$ cat config.mk
export PLATFORM = ihp-sg13g2
export DESIGN_NAME = instr_decode_stage
export DESIGN_NICKNAME = d
export VERILOG_FILES = /design/src/rtl/instr_decode_stage.sv
export SDC_FILE = /design/constraint.sdc
export NUM_CORES = 1
export LEC_CHECK = 0
export ABC_AREA = 1
export BUFFER_PORTS_ARGS = -buffer_cell sg13g2_buf_4
export CAP_MARGIN = 10
export CORE_ASPECT_RATIO = 0.5
export CORE_MARGIN = 24
export CORE_UTILIZATION = 40
export CTS_CLUSTER_DIAMETER = 150
export CTS_CLUSTER_SIZE = 7
export DETAILED_ROUTE_END_ITERATION = 10
export GPL_TIMING_DRIVEN = 0
export SETUP_SLACK_MARGIN = 0.02
export SLEW_MARGIN = 20
export SYNTH_ARGS = -nofsm -noshare
export SYNTH_HDL_FRONTEND = slang
export SYNTH_SLANG_ARGS = --single-unit
export TNS_END_PERCENT = 20
$ cat constraint.sdc
create_clock -name clk -period 2.5 [get_ports clk]
set_input_delay 0.625 -clock clk [delete_from_list [all_inputs] [get_ports clk]]
set_output_delay 0.625 -clock clk [all_outputs]
set_load 0.1 [all_outputs]
$ cat src/rtl/instr_decode_stage.sv
// instr_decode_stage
//   Registered, flow-controlled LEGv8 instruction decode stage. Classifies each
//   fetched instruction (R/D/I/B/CB/IW/UNK), extracts register numbers, shift
//   amount and an extended immediate, and presents the result one cycle after
//   acceptance through a 2-entry skid buffer (main entry drives out_*, skid
//   entry absorbs one extra word while the output is stalled).
// Ports
//   clk, rst          rising-edge clock, synchronous active-high reset
//   flush             drop both buffered entries and any word offered this cycle
//   in_valid/in_ready upstream handshake (in_ready is registered)
//   in_instr, in_pc   instruction word and its PC
//   out_valid/out_ready downstream handshake
//   out_*             decoded fields of the main entry
//   illegal_count     saturating count of delivered UNK entries
module instr_decode_stage #(
  parameter int unsigned INSTR_LEN  = 32,
  parameter int unsigned DATA_WIDTH = 64,
  parameter int unsigned PC_WIDTH   = 64,
  parameter int unsigned CNT_WIDTH  = 16
) (
  input  logic                  clk,
  input  logic                  rst,
  input  logic                  flush,
  input  logic                  in_valid,
  output logic                  in_ready,
  input  logic [INSTR_LEN-1:0]  in_instr,
  input  logic [PC_WIDTH-1:0]   in_pc,
  output logic                  out_valid,
  input  logic                  out_ready,
  output logic [PC_WIDTH-1:0]   out_pc,
  output logic [10:0]           out_opcode,
  output logic [2:0]            out_fmt,
  output logic [4:0]            out_rm_num,
  output logic [4:0]            out_rn_num,
  output logic [4:0]            out_rd_num,
  output logic [4:0]            out_rs2_num,
  output logic [5:0]            out_shamt,
  output logic [DATA_WIDTH-1:0] out_imm,
  output logic                  out_illegal,
  output logic [CNT_WIDTH-1:0]  illegal_count
);

  localparam logic [2:0] FmtR   = 3'd0;
  localparam logic [2:0] FmtD   = 3'd1;
  localparam logic [2:0] FmtI   = 3'd2;
  localparam logic [2:0] FmtB   = 3'd3;
  localparam logic [2:0] FmtCb  = 3'd4;
  localparam logic [2:0] FmtIw  = 3'd5;
  localparam logic [2:0] FmtUnk = 3'd7;

  typedef struct packed {
    logic [PC_WIDTH-1:0]   pc;
    logic [10:0]           opcode;
    logic [2:0]            fmt;
    logic [4:0]            rm;
    logic [4:0]            rn;
    logic [4:0]            rd;
    logic [4:0]            rs2;
    logic [5:0]            shamt;
    logic [DATA_WIDTH-1:0] imm;
    logic                  illegal;
  } entry_t;

  entry_t dec;
  entry_t main_q, main_d;
  entry_t skid_q, skid_d;
  logic   main_valid_q, main_valid_d;
  logic   skid_valid_q, skid_valid_d;
  logic [CNT_WIDTH-1:0] cnt_q, cnt_d;

  logic [10:0] opc;
  logic        accept;
  logic        drain;

  // Combinational decode of the offered word
  always_comb begin
    opc = in_instr[31:21];
    dec = '0;
    dec.pc     = in_pc;
    dec.opcode = opc;
    dec.rm     = in_instr[20:16];
    dec.rn     = in_instr[9:5];
    dec.rd     = in_instr[4:0];

    if (opc == 11'd1112 || opc == 11'd1624 || opc == 11'd1104 ||
        opc == 11'd1360 || opc == 11'd1691 || opc == 11'd1690) begin
      dec.fmt = FmtR;
    end else if (opc == 11'd1986 || opc == 11'd1984) begin
      dec.fmt = FmtD;
    end else if (opc[10:1] == 10'b1001000100 || opc[10:1] == 10'b1101000100) begin
      dec.fmt = FmtI;
    end else if (opc[10:5] == 6'b000101) begin
      dec.fmt = FmtB;
    end else if (opc[10:3] == 8'b10110100 || opc[10:3] == 8'b10110101) begin
      dec.fmt = FmtCb;
    end else if (opc[10:2] == 9'b110100101) begin
      dec.fmt = FmtIw;
    end else begin
      dec.fmt = FmtUnk;
    end

    // Store and compare-branch read their second operand from the Rt field
    dec.rs2 = (dec.fmt == FmtD || dec.fmt == FmtCb) ? in_instr[4:0] : in_instr[20:16];
    dec.shamt   = (dec.fmt == FmtR) ? in_instr[15:10] : 6'd0;
    dec.illegal = (dec.fmt == FmtUnk);

    case (dec.fmt)
      FmtD:    dec.imm = DATA_WIDTH'($signed(in_instr[20:12]));
      FmtI:    dec.imm = DATA_WIDTH'(in_instr[21:10]);
      FmtB:    dec.imm = DATA_WIDTH'($signed(in_instr[25:0]));
      FmtCb:   dec.imm = DATA_WIDTH'($signed(in_instr[23:5]));
      FmtIw:   dec.imm = DATA_WIDTH'(in_instr[20:5]) << {in_instr[22:21], 4'b0000};
      default: dec.imm = '0;
    endcase
  end

  assign accept = in_valid & in_ready;
  assign drain  = main_valid_q & out_ready;

  // Buffer next state. in_ready is low whenever the skid entry holds data,
  // so an accept and a skid-to-main move never coincide.
  always_comb begin
    main_d       = main_q;
    skid_d       = skid_q;
    main_valid_d = main_valid_q;
    skid_valid_d = skid_valid_q;
    cnt_d        = cnt_q;

    if (drain && main_q.illegal && cnt_q != {CNT_WIDTH{1'b1}}) begin
      cnt_d = cnt_q + 1'b1;
    end

    if (flush) begin
      main_valid_d = 1'b0;
      skid_valid_d = 1'b0;
    end else if (drain) begin
      if (skid_valid_q) begin
        main_d       = skid_q;
        skid_valid_d = 1'b0;
      end else if (accept) begin
        main_d = dec;
      end else begin
        main_valid_d = 1'b0;
      end
    end else if (accept) begin
      if (main_valid_q) begin
        skid_d       = dec;
        skid_valid_d = 1'b1;
      end else begin
        main_d       = dec;
        main_valid_d = 1'b1;
      end
    end
  end

  always_ff @(posedge clk) begin
    if (rst) begin
      main_q       <= '0;
      skid_q       <= '0;
      main_valid_q <= 1'b0;
      skid_valid_q <= 1'b0;
      cnt_q        <= '0;
    end else begin
      main_q       <= main_d;
      skid_q       <= skid_d;
      main_valid_q <= main_valid_d;
      skid_valid_q <= skid_valid_d;
      cnt_q        <= cnt_d;
    end
  end

  assign in_ready      = ~skid_valid_q;
  assign out_valid     = main_valid_q;
  assign out_pc        = main_q.pc;
  assign out_opcode    = main_q.opcode;
  assign out_fmt       = main_q.fmt;
  assign out_rm_num    = main_q.rm;
  assign out_rn_num    = main_q.rn;
  assign out_rd_num    = main_q.rd;
  assign out_rs2_num   = main_q.rs2;
  assign out_shamt     = main_q.shamt;
  assign out_imm       = main_q.imm;
  assign out_illegal   = main_q.illegal;
  assign illegal_count = cnt_q;

endmodule

# Yosys cells after proc, flatten, opt, wreduce, memory -nomap -nowiden
# Index checks and enable logic that the tools add are counted.
op_classes:
  n_addsub: 1
  eq_ne: 24
  n_shift: 1
  n_mux: 18
  n_bitwise: 5
  n_reduce_logical: 20
op_table:
  columns: ["cell", "count"]
  rows:
  - ["2-to-1 mux 169 bit", 5]
  - ["case mux 64 bit (5 select lines)", 1]
  - ["equality test 11 bit (second input constant)", 8]
  - ["left shift 16 x 6 -> 64 bit", 1]
  - ["equality test 10 bit (second input constant)", 2]
  - ["adder 16 x 1 -> 16 bit (second input constant)", 1]
  - ["equality test 8 bit (second input constant)", 2]
  - ["inequality test 16 bit (second input constant)", 1]
  - ["2-to-1 mux 3 bit", 4]
  - ["equality test 3 bit (second input constant)", 3]
  - ["equality test 9 bit (second input constant)", 1]
  - ["logical OR 1 bit", 9]
  - ["AND reduction 4 bit", 2]
  - ["equality test 3 x 2 -> 1 bit (second input constant)", 2]
  - ["equality test 6 x 3 -> 1 bit (second input constant)", 1]
  - ["2-to-1 mux 6 bit", 1]
  - ["2-to-1 mux 5 bit", 1]
  - ["2-to-1 mux 1 bit", 4]
  - ["2-to-1 mux 2 bit", 2]
  - ["inequality test 2 bit (second input constant)", 2]
  - ["nonzero test 2 bit", 2]
  - ["equality test 3 x 1 -> 1 bit (second input constant)", 1]
  - ["logical NOT 3 bit", 1]
  - ["NOT 1 bit", 3]
  - ["other kinds (7)", 9]
totals:
  register_bits: 356
  input_bits: 101
  out_inout_bits: 187
  wordCells: 92

# Logic depth before layout (Yosys ltp)
# Gate-level depths: netlist (run 1).
logic_depth:
  ltp_word: 13
  depth_mapped: 17
  mapped_depth_nobuf: 12

# Worst setup path after synthesis (run 1)
# OpenSTA, ideal clock, no wires.
synth_path:
  path_kind: "in2reg"
  startpoint: "in in_instr[21]"
  endpoint: "reg main_q, in the netlist out_imm[53]"
  arrival_time_ps: 1948
  required_ps: 2374
  slack_ps: 427
  stages: 17
  path_buffers: 6
  path_cell_list: "buf_4 -> inv_1 -> nand2_1 -> nor4_1 -> nand2_1 -> buf_4 -> nor2_1 -> buf_4 -> inv_1 -> nand2b_1 -> buf_2 -> a21oi_1 -> buf_4 -> buf_4 -> o21ai_1 -> nand2_1 -> a21oi_1"
synth_via:
  elab_chain_len: 12
synth_rtl:
  columns: ["element", "line_no", "rtl"]
  rows:
  - ["start: declaration", "26", "input logic [INSTR_LEN-1:0] in_instr,"]
  - ["equality test 11 bit", "85", "if (opc == 11'd1112 || opc == 11'd1624 || opc == 11'd1104 ||"]
  - ["logical OR 1 bit (3 in series)", "85", null]
  - ["logical OR 1 bit (2 in series)", "86", "opc == 11'd1360 || opc == 11'd1691 || opc == 11'd1690) begin"]
  - ["2-to-1 mux 3 bit", "85", null]
  - ["equality test 3 bit (tied with other cells)", "107", "case (dec.fmt)"]
  - ["case mux 64 bit (5 select lines) (*)", "107", null]
  - ["2-to-1 mux 169 bit, on equally long branches", "146, 140", null]
  - ["2-to-1 mux 169 bit, on equally long branches", "145, 137", null]
  - ["2-to-1 mux 169 bit (*)", "136", "end else if (drain) begin"]
  - ["end signal: assignment", "164", "main_q <= main_d;"]
  - ["end: declaration", "65", "entry_t main_q, main_d;"]
# Mark *: on every way between the ends. The rest lies on a longest branch, timed or not. The select of a mux whose other input is x is not followed.
# A chain may end at the register's enable or synchronous reset.

# Worst setup path in the final report (run 1)
layout_path:
  startpoint: "in in_instr[21]"
  endpoint: "reg main_q, in the netlist out_imm[60]"
# The elaborated chain is that of the path after synthesis.

==> results of run 1 <==
[cells in the final DEF, fill, tap and decap left out, drive strengths merged]
cell type,n
a21o,1
a21oi,521
a221oi,13
a22oi,1
and2,1
buf,692
dfrbpq,356
inv,210
nand2,128
nand2b,7
nand3,21
nand4,3
nor2,159
nor2b,2
nor3,14
nor4,6
o21ai,415
or4,1
tiehi,356
xnor2,11
[worst reg2reg max path: cells and delay by family, from the launching register on]
kind          cells  stage delay, ns
simple gates     10            1.56
buf+inv           3            0.35
flops             1            0.24
[through the flow]
| stage | hold slack (ns) | power, W | cells | setup TNS, ns |
|---|---|---|---|---|
| global placement | 0.2819 | 0.009429 | 2684 | -0.04348 |
| global route | 0.3121 | 0.01540 | 2918 | 0 |
| floorplan | 0.2713 | 0.008959 | 2398 | 0 |
| detailed placement | 0.2855 | 0.009479 | 2852 | -31.90 |
| CTS | 0.2925 | 0.01508 | 2918 | 0 |
| finish | 0.2925 | 0.01504 | 2918 | 0 |
[registers in the layout, summed over array words and instances, names as in the netlist]
register / flops
out_illegal: 1
out_rm_num: 5
out_rn_num: 5
illegal_count: 16
out_rd_num: 5
out_valid: 1
out_shamt: 6
skid_q: 169
out_opcode: 11
skid_valid_q: 1
out_fmt: 3
out_pc: 64
out_imm: 64
out_rs2_num: 5
[per-layer routing]
metal   wire, um  global-route usage  part of all wire  up-vias
Metal3     36480              0.1556              0.41      520
Metal2     47670              0.2636              0.54     7662
Metal4      4121            0.002890             0.046       35
Metal5       444            0.001237            0.0050        -
Metal1         -                   -                 -     8619
[cells by family after synthesis]
family | after synthesis | share of synthesized area
buf+inv | 382 | 0.07917
other cells | 1 | 0.0002306
compound gates | 951 | 0.2766
flops | 356 | 0.5542
xor+xnor | 11 | 0.005074
simple gates | 342 | 0.08470
[worst max-delay path by stage]
stage,startpoint,to,slack [ns],depth (start not counted)
after global routing,illegal_count[1],illegal_count[6],0.003,13
after detailed placement,in_instr[24],out_imm[60],-0.62,21
after floorplan,in_instr[21],out_imm[53],0.43,17
final,in_instr[21],out_imm[60],0.07,21
after CTS,in_instr[21],out_imm[60],0.06,21
after global placement,in_instr[24],out_imm[63],-0.03,16
[layout make-up]
| cell class | count | area (um2) | area share |
|---|---|---|---|
| Buffer | 173 | 1339 | 0.03157 |
| Clock buffer | 65 | 2948 | 0.06951 |
| Clock inverter | 1 | 5.443 | 0.0001283 |
| Inverter | 209 | 1156 | 0.02725 |
| Multi-Input combinational cell | 1304 | 11560 | 0.2726 |
| Sequential cell | 356 | 17440 | 0.4111 |
| Tie cell | 356 | 2584 | 0.06091 |
| Timing Repair Buffer | 454 | 5383 | 0.1269 |
[power groups by stage]
stage	sequential [W]	clock, W	combinational [W]
final	0.00804	0.00561	0.00138
after global routing	0.00806	0.00587	0.00148
after CTS	0.00805	0.00566	0.00138
after detailed placement	0.00810	0	0.00137
after global placement	0.00810	0	0.00133
after floorplan	0.00861	0	0.000354
[repair_timing]
item                                    in CTS  in global routing
pin swaps                                    0                  1
resized for setup                            8                  4
endpoints found under the setup margin      59                 21
hold buffers                                 0                  0
==> results_dict.tcl, run 1 <==
set metrics [dict create \
    run_status "completed" \
    grt_setup_unrepaired "true" \
    place.detailed.hpwl_um 71890 \
    hold_removal_path_class "flip-flop to flip-flop" \
    cts_root_buffer "buf_16" \
    tritoncts_clock_tree "built" \
    gp_congestion 0.5078 \
    cp.required_ns 2.65 \
    synth_common_cells "a21oi_1, o21ai_1, dfrbpq_1" \
    combinational_share_of_power 0.092 \
    synth_top_cells_by_area "dfrbpq_1, a21oi_1, o21ai_1" \
    stdcell_area_mm2 0.04242 \
    pins_over_their_fanout_limit 0 \
    design.die.area_mm2 0.1095 \
    cp_cell_sequence "buf_4 > inv_2 > nand2_2 > nor4_2 > nand2_1 > buf_4 > buf_2 > nor2_1 > buf_4 > buf_4 > inv_1 > nand2b_1 > buf_2 > a21oi_2 > buf_4 > buf_2 > buf_4 > buf_2 > o21ai_1 > nand2_1 > a21oi_1" \
    gr-total-overflow 0 \
    post-synth-top-area-fraction 0.5542 \
    arrival_ns 2.58 \
    chipWidth_um 444.7 \
    netSwitchingFraction 0.1947 \
    layout-drive-gt1-share 0.1337 \
    critical_path.max_stage_delay_ns 0.18 \
    vias_per_cell 5.770 \
    quantity_of_i_o_buffers_inserted_on_ports 286 \
    core_area_mm2 0.07643 \
    clkPwrFrac 0.373 \
    path_clk_slew_ns 0.02 \
    hold_violation_count_in_the_final_report 0 \
    holdPathStages 2 \
    syn_area_mm2 0.03147 \
    ioPinCount 288 \
    initial_drt_markers 979 \
    preCtsSetupSlack_ns -0.6235 \
    route.vias.total 16840 \
    final_antenna_net_count 0 \
    synth-seq-area-share 0.5542 \
    intPower_w 0.01211 \
    worstPathMaxFanout 8 \
    totalWireLength_um 88720 \
    htree_num_levels 3 \
    dpl-instance-area_mm2 0.03941 \
    power.switching_w 0.002928 \
    final-max-slew-violation-count 0 \
    tritoncts.num_buffers 60 \
    setup_ws_ns 0.07307 \
    cts.sink_count 356 \
    kind_of_end_point_of_the_critical_path "flip-flop" \
    end_of_the_worst_hold_path "out_pc[59]" \
    postLayoutCoreUtil 0.5550 \
    period_share 0.9708 \
    finalSetupViolCount 0 \
    ir_worst_vdd_mv 6.746 \
    timing_worst_setup_path_type "primary input to flip-flop" \
    final.fill_count 4220 \
    vias_in_the_first_global_route 17180 \
    ff2ff_setup_slack_ns 0.23 \
    clock.fmax_ghz 0.4120 \
    synth-seq-cells 356 \
    fin_skew_ns 0.006855 \
    synthToLayoutAreaGrowth_pct 34.80 \
    grt_max_degree 9 \
    synth.distinct_cells 28 \
    synthMostInstantiatedCell "a21oi_1" \
    num_tap_cells 0 \
    static_leakage_nw 2390 \
    max-slew-margin-rel 0.8261 \
    fin_crit_ns 2.427 \
    r2r-start "illegal_count[1]" \
    avgSynthCellArea_um2 15.40 \
    most_numerous_cell_on_the_critical_path "buf_4" \
    netlist_instances 2043 \
    yosys_most_used_dff "dfrbpq_1" \
    wirelength_per_cell_um 30.40 \
    drv.max_cap_violation_count 0 \
    worst_path_dominant_cell_family "buffers and inverters" \
    drc_violation_count_after_routing 0 \
    grt_antenna_before_repair 0 \
    share_seq_of_total_power 0.535 \
    antenna-diode-count 0 \
    clock_tree.buffer_depth 3 \
    overall_fraction_of_global_route_tracks_in_use 0.1032 \
    postCtsSetupRepairBufs 0 \
    path_buf_inv 12 \
    timing.hold.worst.start "out_pc[59]" \
    num_rows 51 \
    initial_utilization 0.4117 \
    post-synth-top-area-cell "dfrbpq_1" \
    slowest_stage "nor4_2" \
    global_route_wire_length_before_repair_um 130400 \
    critical_path.startpoint_type "primary input" \
    detailedRoute.firstPassIterationCount 5 \
    yosys_warnings 1 \
    reg2reg_to "illegal_count[1]" \
    finish.net_count 3015 \
    clock_latency_ns 0.29 \
    cellPowerDensity_mw_per_mm2 354.6 \
    timing_worst_slew_pin_value_ns 0.4359 \
    fp.dieH_um 246.3 \
    worst_r2r_path_depth 13 \
]
No activity file was read; power rests on OpenSTA's default activity.
==> run 2, diff against run 1 <==
--- a/config.mk
+++ b/config.mk
@@ -8,7 +8,7 @@
 export ABC_AREA = 1
 export BUFFER_PORTS_ARGS = -buffer_cell sg13g2_buf_4
 export CAP_MARGIN = 10
-export CORE_ASPECT_RATIO = 0.5
+export CORE_ASPECT_RATIO = 0.7
 export CORE_MARGIN = 24
 export CORE_UTILIZATION = 40
 export CTS_CLUSTER_DIAMETER = 150
==> results_dict.tcl, run 2 (synthesis results as in run 1) <==
set metrics [dict create \
    run_status "completed" \
    grt_setup_unrepaired "false" \
    antenna-diode-count 0 \
    detailroute.wirelength.metal3_um 40880 \
    detail_route.wirelength.metal2_um 44920 \
    vias_in_the_first_global_route 17360 \
    end_of_the_worst_hold_path "out_pc[60]" \
    most_numerous_cell_on_the_critical_path "buf_4" \
    finish.net_count 3016 \
    timing_worst_setup_path_type "primary input to flip-flop" \
    gr-total-overflow 0 \
    cts.sink_count 356 \
    fin_skew_ns 0.007045 \
    final-max-slew-violation-count 0 \
    postLayoutCoreUtil 0.5493 \
    most-common-layout-cells "a21oi_1, o21ai_1, dfrbpq_1, tiehi, buf_1" \
    finalSetupTns_ns 0 \
    setup_ws_ns 0.06015 \
    hold_violation_count_in_the_final_report 0 \
    core_area_mm2 0.07725 \
    finalSetupViolCount 0 \
    cts_root_buffer "buf_16" \
    final_antenna_net_count 0 \
    drc_violation_count_after_routing 0 \
    totalPowerFinal_w 0.01507 \
    static_leakage_nw 2431 \
    multiInputGateArea_mm2 0.01156 \
    wirelength_per_cell_um 31.11 \
    clock_latency_ns 0.29 \
    pins_over_their_fanout_limit 0 \
    largest_register_ffs 169 \
    drv.max_cap_violation_count 0 \
    route.vias.total 17100 \
    period_share 0.9759 \
    critical_path.startpoint_type "primary input" \
    place.detailed.hpwl_um 74410 \
    num_rows 61 \
    worstPathMaxFanout 8 \
    detailedRoute.firstPassIterationCount 6 \
    ff2ff_setup_slack_ns 0.24 \
    reg2reg_to "skid_q[163]" \
    kind_of_end_point_of_the_critical_path "flip-flop" \
    ir_worst_vdd_mv 10.89 \
    worst_path_dominant_cell_family "buffers and inverters" \
    fp.dieH_um 282.7 \
    initial_drt_markers 1282 \
    holdPathStages 2 \
    chipWidth_um 383.2 \
    path_clk_slew_ns 0.02 \
    preCtsSetupSlack_ns -0.6125 \
    max-slew-margin-rel 0.8385 \
    num_tap_cells 0 \
    cellPowerDensity_mw_per_mm2 355.1 \
    dr.max_layer_used "Metal5" \
    arrival_ns 2.60 \
    layout-drive-gt1-share 0.1343 \
    mostFrequentLayoutCell "a21oi_1" \
    path_buf_inv 14 \
    synthToLayoutAreaGrowth_pct 34.85 \
    initial_utilization 0.4073 \
    design.die.area_mm2 0.1083 \
    dpl-instance-area_mm2 0.03941 \
    cts.hold.buffers_added 0 \
    clock.fmax_ghz 0.4099 \
    overall_fraction_of_global_route_tracks_in_use 0.1066 \
    r2r-start "out_valid" \
    vias_per_cell 5.857 \
    clock_tree.buffer_depth 3 \
    cp_cell_sequence "buf_4 > inv_2 > nor4_2 > nand2_1 > buf_4 > buf_2 > nor2_1 > buf_4 > buf_4 > inv_1 > nand2b_1 > buf_2 > a21oi_2 > buf_4 > buf_2 > buf_4 > buf_2 > o21ai_1 > buf_1 > inv_1 > a21oi_1" \
    global_route_wire_length_before_repair_um 132900 \
    tritoncts.num_buffers 60 \
    tritoncts_clock_tree "built" \
    stdcell_area_mm2 0.04243 \
    critical_path.max_stage_delay_ns 0.21 \
    timing_worst_slew_pin_value_ns 0.4049 \
    grt_max_degree 9 \
    top_register "skid_q" \
    htree_num_levels 3 \
    ioPinCount 288 \
    final-seq-area_mm2 0.01744 \
    fin_crit_ns 2.440 \
    gp_congestion 0.5403 \
    quantity_of_i_o_buffers_inserted_on_ports 286 \
    totalWireLength_um 90810 \
    cp.required_ns 2.66 \
    wl_metal4_um 4831 \
    hold_removal_path_class "flip-flop to flip-flop" \
    slowest_stage "nor4_2" \
    grt_antenna_before_repair 0 \
    final.fill_count 4352 \
    worst_r2r_path_depth 11 \
    timing.hold.worst.start "out_pc[60]" \
]
run 2: cell types whose count changed in the layout (fill, tap and decap cells not counted), sizes merged:
cell / change
buf: +1
run 2: layer usage:
layer,vias to the layer above,GRT usage
Metal5,-,0
Metal4,25,0.007395
Metal3,649,0.1740
Metal2,7798,0.2532
Metal1,8625,-
run 2: repair_timing:
action	4_1_cts	5_1_grt
cloned	0	0
setup endpoints to repair	38	16
pin swaps	1	1
resized for setup	9	6
setup buffers	1	0
run 2: metrics by stage:
stage,std cells,hold slack [ns]
final,2919,0.2924
after global routing,2919,0.3098
after CTS,2919,0.2922
after floorplan,2398,0.2713
after detailed placement,2852,0.2848
after global placement,2684,0.2831
run 2: final cells by class:
type / count / share of cell area
Timing Repair Buffer: 455 / 0.1270
Clock inverter: 1 / 0.0001283
Inverter: 209 / 0.02741
Buffer: 173 / 0.03156
Sequential cell: 356 / 0.4110
Multi-Input combinational cell: 1304 / 0.2725
Tie cell: 356 / 0.06089
Clock buffer: 65 / 0.06948
run 2: how the worst max path moves through the flow:
stage | from | to | slack (ns) | cells past startpoint
after floorplan | in_instr[21] | out_imm[53] | 0.43 | 17
after global placement | in_instr[24] | out_imm[61] | 0.03 | 17
after detailed placement | in_instr[24] | out_imm[61] | -0.61 | 21
after CTS | in_instr[21] | skid_q[62] | 0.05 | 22
after global routing | in_instr[28] | skid_q[62] | 0.02 | 21
final | in_instr[28] | skid_q[62] | 0.06 | 21
run 2: report_power, final:
group	switching [W]	internal (W)
combinational	0.00103	0.000368
sequential	0.0000796	0.00797
clock	0.00185	0.00377
total	0.00296	0.0121
run 2: worst register-to-register path, delay by kind of cell (launching register included):
family                 cells  stage delay, ns
buffers and inverters      7            1.27
AND/OR/NAND/NOR            2            0.44
flip-flops                 1            0.22
AO/OA/AOI/OAI              2            0.20
